**config.mk**
```make
export PLATFORM = ihp-sg13g2
export DESIGN_NAME = timestamp_capture
export DESIGN_NICKNAME = d
export VERILOG_FILES = /design/src/rtl/timestamp_capture_pkg.sv /design/src/rtl/ts_fifo.sv /design/src/rtl/timestamp_capture.sv
export SDC_FILE = /design/constraint.sdc
export NUM_CORES = 1
export LEC_CHECK = 0
export BUFFER_PORTS_ARGS = -buffer_cell sg13g2_buf_2
export CAP_MARGIN = 40
export CORE_AREA = 18 18 95 98
export CTS_CLUSTER_DIAMETER = 80
export DETAILED_ROUTE_END_ITERATION = 8
export DIE_AREA = 0 0 113 116
export PLACE_DENSITY = 0.95
export SYNTH_ARGS = -nofsm -noshare
export SYNTH_HDL_FRONTEND = slang
export SYNTH_SLANG_ARGS = --single-unit
```
**constraint.sdc**
```tcl
create_clock -name clk -period 2.2 [get_ports clk]
set_input_delay 0.11 -clock clk [delete_from_list [all_inputs] [get_ports clk]]
set_output_delay 0.11 -clock clk [all_outputs]
set_load 0.01 [all_outputs]
```
**src/rtl/timestamp_capture_pkg.sv**
```systemverilog
// Shared constants, sizing helper and types for the timestamp capture block.
package timestamp_capture_pkg;

    localparam int DefaultWidth = 8;
    localparam int DefaultDepth = 4;

    // Pointers carry one extra wrap bit, so level and pointer widths are the same.
    function automatic int level_width(input int depth);
        return $clog2(depth) + 1;
    endfunction

    typedef logic [level_width(DefaultDepth)-1:0] default_ptr_t;

    typedef struct packed {
        logic full;
        logic empty;
    } fifo_flags_t;

endpackage

```
**src/rtl/ts_fifo.sv**
```systemverilog
// Synchronous in-order FIFO with wrap-bit pointers. The storage array is not reset.
// The head read is forced to 0 while the FIFO is empty.
module ts_fifo
    import timestamp_capture_pkg::*;
#(
    parameter int Width = DefaultWidth,
    parameter int Depth = DefaultDepth
) (
    input  logic                          clk,
    input  logic                          reset_n,
    input  logic                          push_i,
    input  logic [Width-1:0]              push_data_i,
    input  logic                          pop_i,
    output logic [Width-1:0]              head_data_o,
    output fifo_flags_t                   flags_o,
    output logic [level_width(Depth)-1:0] level_o
);

    localparam int AddrW = $clog2(Depth);
    localparam int PtrW  = AddrW + 1;

    logic [Width-1:0] mem_q [Depth];
    logic [PtrW-1:0]  wr_ptr_q;
    logic [PtrW-1:0]  wr_ptr_d;
    logic [PtrW-1:0]  rd_ptr_q;
    logic [PtrW-1:0]  rd_ptr_d;
    logic             full;
    logic             empty;
    logic             push_ok;
    logic             pop_ok;

    assign empty = (wr_ptr_q == rd_ptr_q);
    assign full  = (wr_ptr_q[AddrW] != rd_ptr_q[AddrW]) &&
                   (wr_ptr_q[AddrW-1:0] == rd_ptr_q[AddrW-1:0]);

    // A push into a full FIFO is still accepted when the head leaves in the same cycle.
    assign pop_ok  = pop_i & ~empty;
    assign push_ok = push_i & (~full | pop_ok);

    always_comb begin
        wr_ptr_d = wr_ptr_q;
        rd_ptr_d = rd_ptr_q;
        if (push_ok) begin
            wr_ptr_d = wr_ptr_q + PtrW'(1);
        end
        if (pop_ok) begin
            rd_ptr_d = rd_ptr_q + PtrW'(1);
        end
    end

    always_ff @(posedge clk or negedge reset_n) begin
        if (!reset_n) begin
            wr_ptr_q <= '0;
            rd_ptr_q <= '0;
        end else begin
            wr_ptr_q <= wr_ptr_d;
            rd_ptr_q <= rd_ptr_d;
        end
    end

    always_ff @(posedge clk) begin
        if (push_ok) begin
            mem_q[wr_ptr_q[AddrW-1:0]] <= push_data_i;
        end
    end

    assign head_data_o   = empty ? '0 : mem_q[rd_ptr_q[AddrW-1:0]];
    assign flags_o.full  = full;
    assign flags_o.empty = empty;
    assign level_o       = wr_ptr_q - rd_ptr_q;

endmodule

```
**src/rtl/timestamp_capture.sv**
```systemverilog
// Captures `count` on each rising edge of `trigger` into an in-order FIFO.
// Tracks dropped captures with a sticky flag. Optional macro TIMESTAMP_CAPTURE_DROP_CNT_EN adds a saturating drop counter.
module timestamp_capture
    import timestamp_capture_pkg::*;
#(
    parameter int Width = DefaultWidth,
    parameter int Depth = DefaultDepth
) (
    input  logic                          clk,
    input  logic                          reset_n,
    input  logic [Width-1:0]              count,
    input  logic                          trigger,
    output logic                          ts_valid,
    input  logic                          ts_ready,
    output logic [Width-1:0]              ts_data,
    output logic [level_width(Depth)-1:0] level,
    output logic                          overflow,
    input  logic                          clear_overflow
`ifdef TIMESTAMP_CAPTURE_DROP_CNT_EN
    ,
    output logic [Width-1:0]              drop_count
`endif
);

    logic        trig_q;
    logic        push_req;
    logic        pop;
    logic        drop;
    logic        overflow_q;
    logic        overflow_d;
    fifo_flags_t flags;

    // trig_q resets high so a trigger held through reset release does not capture.
    always_ff @(posedge clk or negedge reset_n) begin
        if (!reset_n) begin
            trig_q <= 1'b1;
        end else begin
            trig_q <= trigger;
        end
    end

    assign push_req = trigger & ~trig_q;
    assign ts_valid = ~flags.empty;
    assign pop      = ts_valid & ts_ready;
    assign drop     = push_req & flags.full & ~pop;

    ts_fifo #(
        .Width (Width),
        .Depth (Depth)
    ) u_fifo (
        .clk         (clk),
        .reset_n     (reset_n),
        .push_i      (push_req),
        .push_data_i (count),
        .pop_i       (pop),
        .head_data_o (ts_data),
        .flags_o     (flags),
        .level_o     (level)
    );

    // When a drop and a clear coincide, the flag stays set.
    always_comb begin
        overflow_d = overflow_q;
        if (drop) begin
            overflow_d = 1'b1;
        end else if (clear_overflow) begin
            overflow_d = 1'b0;
        end
    end

    always_ff @(posedge clk or negedge reset_n) begin
        if (!reset_n) begin
            overflow_q <= 1'b0;
        end else begin
            overflow_q <= overflow_d;
        end
    end

    assign overflow = overflow_q;

`ifdef TIMESTAMP_CAPTURE_DROP_CNT_EN
    logic [Width-1:0] drop_cnt_q;
    logic [Width-1:0] drop_cnt_d;

    always_comb begin
        drop_cnt_d = drop_cnt_q;
        if (clear_overflow) begin
            drop_cnt_d = drop ? Width'(1) : '0;
        end else if (drop && (drop_cnt_q != '1)) begin
            drop_cnt_d = drop_cnt_q + Width'(1);
        end
    end

    always_ff @(posedge clk or negedge reset_n) begin
        if (!reset_n) begin
            drop_cnt_q <= '0;
        end else begin
            drop_cnt_q <= drop_cnt_d;
        end
    end

    assign drop_count = drop_cnt_q;
`endif

endmodule

```
==> metrics.csv, run 1 <==
metric;value;unit
clkLatencyLatePin;0.23;ns
relSlewSlack;0.764;
vias_per_cell;6.11;
drc_errors;0;
syn_to_final_growth;15.3;%
cts.path.max_buffers;2;
drive_gt1_frac;0.172;
tightest_slew;0.591;ns
cp.required;2.09;ns
portBuffers;25;
netSwitchingPower;780;uW
core-area;5770;um2
vdd_drop_max;4840;uV
cts_resized;0;
maxCapViolations;0;
die_area;13100;um2
start_kind;flop;
fin_area;4000;um2
cp_slowest_cell;dfrbpq_1;
worstReg2RegStart;u_fifo.rd_ptr_q[1]$_DFFE_PN0P_;
detail-route-antenna-nets;0;
dpl_cell_area;3870;um2
chipWidth;113;um
drt_pass1_iterations;4;
num_vias;1240;
nets;218;
drt_first_iter_violations;79;
drv_fanout;0;
place_congestion;0.482;
std_cell_rows;20;
crit_start;u_fifo.rd_ptr_q[1]$_DFFE_PN0P_;
power.leakage;137;nW
max_stage_delay;0.29;ns
cp-end-kind;primary output;
fill_cells;250;
crit_buf_inv;3;
rsz0062_at_grt;false;
synthCells;140;
power_report.internal_total;2.24;mW
clockPowerShare;0.101;
wirelength;5.81;mm
comb_power_share;0.361;
nWellTaps;0;
synthTopCellsByArea;dfrbpq_1 (57%), mux2_1 (17%), mux4_1 (8.8%);
synth_top_area_frac;0.565;
postCtsSetupBuffers;0;
grt_max_degree;9;
yosysTopAreaCell;dfrbpq_1;
syn-cell-area;3470;um2
worstSetupPathType;reg2out;
cp_max_fo;8;
clockRootBuffer;buf_4;
post-place-ws;0.611;ns
max_clock_freq;560;MHz
crit_chain;buf_1 -> xnor2_1 -> nand3b_1 -> buf_1 -> and2_1 -> buf_2;
synth_cell_types;25;
layout_commonest_cell;dfrbpq_1;
fin_skew;0.00457;ns
timing.final.ws_setup;0.414;ns
crit_top_cell;buf_1;
power.share.sequential;0.538;
yosysWarningCount;1;
htreeDepth;3;
p_sw_frac;0.259;
synth.avg_cell_area;24.8;um2
die_h;116;um
setup_viol;0;
status;finished, final reports clean;
finalHoldViolCount;0;
drv_slew;0;
dp_hpwl;4.47;mm
hp-class;in2reg;
first_global_vias;1358;
finalSetupTns;0;ns
crit_family;buffers and inverters;
hold_start;trigger;
path_clk_slew;0.04;ns
overflow;0;
synth_seq_area_share;0.565;
fin_crit_sh;0.812;
p_total;3.02;mW
antenna_cells;0;
track_usage;0.0652;
cts_made_buffers;9;
cts_tree;built;
ios;26;
final_cell_mix;dfrbpq_1 (40), mux2_1 (32), tiehi (32);
power_density;754;nW/um2
cts_hold_buf;0;
avgRoutedWirePerCell;28.6;um
post-route-min-period;1.79;ns
grt_pass1_wl;9.24;mm
clock_sinks;40;
antenna_found_initial;0;
initial_utilization;0.601;
arrival;1.68;ns
synth-seq-cells;40;
## flip-flops by register name, indices dropped and copies added, names as in the netlist
signal / count
u_fifo.wr_ptr_q: 3
u_fifo.mem_q: 32
u_fifo.rd_ptr_q: 3
overflow: 1
trig_q: 1
## power groups by stage
stage	clock [mW]	sequential, mW	combinational, mW
after floorplan	0	1.56	0.791
after global placement	0	1.61	1.05
after detailed placement	0	1.63	1.09
after CTS	0.308	1.62	1.10
after global routing	0.332	1.65	1.19
final	0.303	1.62	1.09
## synthesized netlist by cell type
master,count
nor3_1,1
nand4_1,2
mux4_1,8
nor4_1,1
inv_1,3
a21oi_1,2
buf_1,1
and3_1,1
buf_4,2
nand2b_1,2
buf_8,1
dfrbpq_1,40
mux2_1,32
xnor2_1,5
nand3b_1,3
tiehi,1
nand2_1,6
nand2_2,1
or4_1,1
xor2_1,5
and2_1,9
buf_2,3
nor2_1,3
o21ai_1,3
nand3_1,4
## logic make-up after synthesis
group / Yosys count / share of synthesized area
AO/OA/AOI/OAI: 5 / 0.0131
XOR/XNOR: 10 / 0.0419
buffers and inverters: 10 / 0.0298
flip-flops: 40 / 0.565
multiplexers: 40 / 0.255
other: 1 / 0.00209
AND/OR/NAND/NOR: 34 / 0.0921
## layout make-up
cell class	count	area, um2	share of cell area
Clock buffer	9	131	0.0327
Inverter	3	16.3	0.00409
Multi-Input combinational cell	89	1400	0.349
Sequential cell	40	1960	0.490
Tie cell	32	232	0.0581
Timing Repair Buffer	30	263	0.0658
## worst register-to-register path, stage by stage (launching register included)
cell      delay, ns
dfrbpq_1       0.29
buf_1          0.25
or4_1          0.19
nand3b_1       0.50
mux2_1         0.25
## routing by layer
| layer | routed length [um] | track usage |
|---|---|---|
| Metal2 | 3150 | 0.164 |
| Metal3 | 2450 | 0.0994 |
| Metal4 | 213 | 0.00422 |
| Metal5 | 0 | 0 |
## worst paths after layout
kind                       cells past startpoint                        endpoint  slack [ns]
max in group asynchronous                      1  u_fifo.rd_ptr_q[2]$_DFFE_PN0P_        2.03
setup reg to reg                               4    u_fifo.mem_q[0][7]$_DFFE_PP_        0.59
setup / recovery                               6                      ts_data[3]        0.41
hold reg to reg                                1  u_fifo.rd_ptr_q[2]$_DFFE_PN0P_        0.30
min in group asynchronous                      1  u_fifo.wr_ptr_q[2]$_DFFE_PN0P_        0.15
hold / removal                                 2                trig_q$_DFF_PN1_        0.02
## through the flow
step                std cells  hold slack (ns)  utilization
CTS                       203           0.0193        0.693
global placement          194            0.248        0.670
global route              203          0.00963        0.693
detailed placement        194            0.257        0.670
floorplan                 171            0.161            -
finish                    203           0.0225        0.693
No activity file was read; power rests on OpenSTA's default activity.
==> inputs of run 2 (changes only) <==
--- a/config.mk
+++ b/config.mk
@@ -7,11 +7,11 @@
 export LEC_CHECK = 0
 export BUFFER_PORTS_ARGS = -buffer_cell sg13g2_buf_2
 export CAP_MARGIN = 40
-export CORE_AREA = 18 18 95 98
+export CORE_AREA = 18 18 97 100
 export CTS_CLUSTER_DIAMETER = 80
 export DETAILED_ROUTE_END_ITERATION = 8
-export DIE_AREA = 0 0 113 116
-export PLACE_DENSITY = 0.95
+export DIE_AREA = 0 0 115 118
+export PLACE_DENSITY = 0.92
 export SYNTH_ARGS = -nofsm -noshare
 export SYNTH_HDL_FRONTEND = slang
 export SYNTH_SLANG_ARGS = --single-unit
==> constraint.sdc (replaced) <==
create_clock -name clk -period 1.8 [get_ports clk]
set_input_delay 0.09 -clock clk [delete_from_list [all_inputs] [get_ports clk]]
set_output_delay 0.09 -clock clk [all_outputs]
set_load 0.01 [all_outputs]
==> run 2 against run 1 <==
Against the previous run:
- worst setup slack got worse by 0.19 ns
- cell count is 1.5% higher
- hold slack better by 0.051 ns
- die area rose by 3.5%
- via count down 5.6%
- critical path depth decreased by 1
- largest power group unchanged
- highest routed layer unchanged
==> metrics.csv, run 2 (synthesis results as in run 1) <==
metric;value;unit
p_total;3.64;mW
fill_cells;297;
antenna_found_initial;0;
htreeDepth;3;
num_vias;1171;
cts.path.max_buffers;2;
cts_resized;0;
drive_gt1_frac;0.175;
drv_fanout;0;
wirelength;5.43;mm
drt_first_iter_violations;87;
final_cell_mix;dfrbpq_1 (40), mux2_1 (32), tiehi (32);
cp-end-kind;primary output;
avgRoutedWirePerCell;26.4;um
grt_pass1_wl;8.51;mm
ios;26;
cp.required;1.71;ns
worstSetupPathType;reg2out;
antenna_cells;0;
dpl_cell_area;3880;um2
tightest_slew;0.596;ns
drc_errors;0;
nWellTaps;0;
nets;221;
hp-class;in2reg;
vdd_drop_max;3720;uV
crit_chain;buf_1 -> buf_1 -> mux4_1 -> and2_1 -> buf_2;
layout_commonest_cell;dfrbpq_1;
chipWidth;115;um
clockRootBuffer;buf_4;
power.leakage;163;nW
portBuffers;25;
fin_skew;0.00669;ns
cp_slowest_cell;buf_1;
fin_crit_sh;0.877;
cts_made_buffers;9;
dp_hpwl;3.93;mm
holdWs;0.0735;ns
vias_per_cell;5.68;
cp_max_fo;8;
overflow;0;
fin_area;4040;um2
grt_max_degree;9;
detail-route-antenna-nets;0;
crit_top_cell;buf_1;
finalHoldViolCount;0;
finalSetupTns;0;ns
std_cell_rows;21;
max_clock_freq;633;MHz
largest_reg_flops;32;
place_congestion;0.457;
arrival;1.49;ns
crit_start;u_fifo.rd_ptr_q[0]$_DFFE_PN0P_;
die_area;13600;um2
start_kind;flop;
setup_viol;0;
hold_start;count[5];
power_density;902;nW/um2
post-route-min-period;1.58;ns
initial_utilization;0.555;
drv_slew;0;
worstReg2RegStart;u_fifo.wr_ptr_q[0]$_DFFE_PN0P_;
die_h;118;um
syn_to_final_growth;16.5;%
max_stage_delay;0.31;ns
drt_pass1_iterations;4;
track_usage;0.0591;
rsz0062_at_grt;false;
clock_sinks;40;
clkLatencyLatePin;0.23;ns
relSlewSlack;0.762;
maxCapViolations;0;
core-area;6250;um2
path_clk_slew;0.04;ns
status;finished, final reports clean;
first_global_vias;1298;
cts_tree;built;
[run 2: timing repair]
action                                 in CTS  in global routing
hold buffers                                0                  2
setup endpoints to repair                   0                  0
setup buffers                               0                  0
endpoints found under the hold margin       0                  2
[run 2: where the power goes]
part	internal (mW)	switching, mW
Sequential	1.79	0.175
Clock	0.183	0.192
Combinational	0.768	0.538
Total	2.74	0.905
[run 2: worst paths after layout]
path	slack [ns]	end	cells past startpoint
setup / recovery	0.22	ts_data[5]	5
max in group asynchronous	1.65	u_fifo.rd_ptr_q[1]$_DFFE_PN0P_	1
min in group asynchronous	0.12	overflow$_DFFE_PN0P_	1
setup reg to reg	0.31	u_fifo.mem_q[0][3]$_DFFE_PP_	4
hold reg to reg	0.30	u_fifo.wr_ptr_q[2]$_DFFE_PN0P_	1
hold / removal	0.07	u_fifo.mem_q[0][5]$_DFFE_PP_	2
[run 2: through the flow]
stage                     utilization  std cells  setup slack, ns
after detailed placement        0.620        195            0.362
after floorplan                     -        171            0.739
final                           0.646        206            0.221
after global routing            0.646        206            0.110
after global placement          0.620        195            0.436
after CTS                       0.641        204            0.219
[run 2: layout make-up]
type                    instances  area, um2  area share
flip-flops and latches         40       1960       0.485
multi-input cells              89       1400       0.345
repair buffers                 33        305      0.0755
tie cells                      32        232      0.0575
clock buffers                   9        131      0.0323
inverters                       3       16.3     0.00404
[run 2: metal layers]
layer / track usage / wire length [um] / up-vias / part of all wire
Metal3: 0.0968 / 2460 / 26 / 0.45
Metal4: 0.00442 / 178 / 0 / 0.033
Metal1: - / - / 641 / -
Metal5: 0 / 0 / - / 0
Metal2: 0.140 / 2790 / 504 / 0.51
[run 2: critical path, delay by kind of cell (launching register included)]
kind	cells	cell delay [ns]
mux	1	0.29
simple gates	1	0.09
buf+inv	3	0.68
flops	1	0.21
==> inputs of run 3 (changes only) <==
==> constraint.sdc (replaced) <==
create_clock -name clk -period 1.7 [get_ports clk]
set_input_delay 0.085 -clock clk [delete_from_list [all_inputs] [get_ports clk]]
set_output_delay 0.085 -clock clk [all_outputs]
set_load 0.01 [all_outputs]
==> run 3 against run 2 <==
Against the previous run:
- clock power increased by 7.2%
- register-to-register slack got worse by 0.05 ns
- clock skew decreased by 0.0031 ns
- sequential cell count unchanged
- highest routed layer unchanged
==> metrics.csv, run 3 (synthesis results as in run 1) <==
metric;value;unit
grt_max_degree;9;
highest_layer;Metal4;
cts_tree;built;
crit_chain;buf_1 -> buf_4 -> nand2b_1 -> o21ai_1 -> nand2_1 -> xor2_1 -> buf_2;
crit_family;buffers and inverters;
antenna_cells;0;
die_area;13600;um2
comb_power_share;0.364;
antenna_found_initial;0;
multi_input_area;1400;um2
std_cell_rows;21;
largest_reg_flops;32;
relSlewSlack;0.779;
chipWidth;115;um
finalSetupTns;0;ns
cp.depth;7;
rsz0062_at_grt;false;
worstReg2RegStart;u_fifo.wr_ptr_q[0]$_DFFE_PN0P_;
overflow;0;
core-area;6250;um2
cts_made_buffers;9;
path_clk_slew;0.04;ns
status;finished, final reports clean;
arrival;1.41;ns
power_density;957;nW/um2
cts.path.max_buffers;2;
drt-metal2-wl;2.85;mm
seq_area;1960;um2
power_report.internal_total;2.92;mW
post-route-min-period;1.49;ns
hp-class;in2reg;
clockRootBuffer;buf_4;
cp_max_fo;8;
drv_fanout;0;
fill_cells;299;
postLayoutCoreUtil;0.651;
drv_slew;0;
max_clock_freq;671;MHz
cp_slowest_cell;buf_4;
wl_metal3;2.56;mm
first_global_vias;1306;
route.metal4.wl;43;um
portBuffers;25;
r2r_slack;0.26;ns
htreeDepth;3;
place_congestion;0.457;
syn_to_final_growth;17.4;%
drt_pass1_iterations;3;
avgRoutedWirePerCell;26.1;um
maxCapViolations;0;
dpl_cell_area;3880;um2
final_cell_mix;dfrbpq_1 (40), mux2_1 (32), tiehi (32);
netSwitchingPower;972;uW
dp_hpwl;3.99;mm
crit_buf_inv;3;
initial_utilization;0.555;
power.share.sequential;0.533;
tightest_slew;0.554;ns
vias_per_cell;5.68;
power.leakage;160;nW
drc_errors;0;
nWellTaps;0;
ff2ff_path_depth;4;
num_vias;1187;
layout_commonest_cell;dfrbpq_1;
ios;26;
clockPowerShare;0.103;
drt_first_iter_violations;67;
setup_viol;0;
p_sw_frac;0.250;
max_stage_delay;0.24;ns
die_h;118;um
start_kind;flop;
clock_sinks;40;
r2r_end;u_fifo.mem_q[2][5]$_DFFE_PP_;
holdWs;0.0740;ns
grt_pass1_wl;8.48;mm
wirelength;5.45;mm
fin_crit_sh;0.877;
track_usage;0.0583;
endpoint;level[2];
worstSetupPathType;reg2out;
fin_skew;0.00362;ns
finalHoldViolCount;0;
nets;224;
cp.required;1.62;ns
vdd_drop_max;4500;uV
crit_start;u_fifo.rd_ptr_q[0]$_DFFE_PN0P_;
drive_gt1_frac;0.182;
clkLatencyLatePin;0.22;ns
detail-route-antenna-nets;0;
cp-end-kind;primary output;
fin_area;4070;um2
p_total;3.90;mW
## run 3: cell types whose count changed in the layout (fill, tap and decap cells not counted)
cell,before,now
buf_2,26,27
buf_4,9,10
buf_1,5,6
## run 3: layout make-up
type	count	share of cell area
Clock buffer	9	0.0321
Inverter	3	0.00401
Multi-Input combinational cell	89	0.343
Sequential cell	40	0.481
Tie cell	32	0.0571
Timing Repair Buffer	36	0.0825
## run 3: stage by stage
step / worst slack [ns] / cells
global placement: 0.271 / 195
detailed placement: 0.279 / 195
CTS: 0.0212 / 205
floorplan: 0.639 / 171
finish: 0.209 / 209
global route: 0.0392 / 209
## run 3: worst min path at each step
stage	from	cells after the start	endpoint	slack, ns
2_1_floorplan	trigger	1	trig_q$_DFF_PN1_	0.14
6_report	count[5]	2	u_fifo.mem_q[0][5]$_DFFE_PP_	0.07
4_1_cts	clear_overflow	2	overflow$_DFFE_PN0P_	0.005
3_3_place_gp	trigger	2	trig_q$_DFF_PN1_	0.23
5_1_grt	count[0]	2	u_fifo.mem_q[0][0]$_DFFE_PP_	0.05
3_5_place_dp	trigger	2	trig_q$_DFF_PN1_	0.23
## run 3: worst register-to-register path, stage by stage, from the launching register on
cell	delay (ns)
dfrbpq_1	0.25
xor2_1	0.25
nor4_1	0.09
nand3b_1	0.49
mux2_1	0.24
## run 3: power by group through the flow
stage,Clock (mW),Sequential (mW),Combinational [mW]
floorplan,0,2.02,1.02
detailed placement,0,2.10,1.40
finish,0.402,2.07,1.42
global placement,0,2.08,1.38
global route,0.448,2.11,1.56
CTS,0.408,2.08,1.41
## run 3: routing by layer
metal / GRT usage / vias up
Metal4: 0 / 0
Metal2: 0.134 / 531
Metal1: - / 644
Metal3: 0.102 / 12
Metal5: 0 / -
## run 3: what timing repair did
action | CTS | global route
setup buffers | 0 | 3
endpoints found under the hold margin | 1 | 1
endpoints found under the setup margin | 0 | 6
resized for setup | 0 | 2
hold buffers | 1 | 1
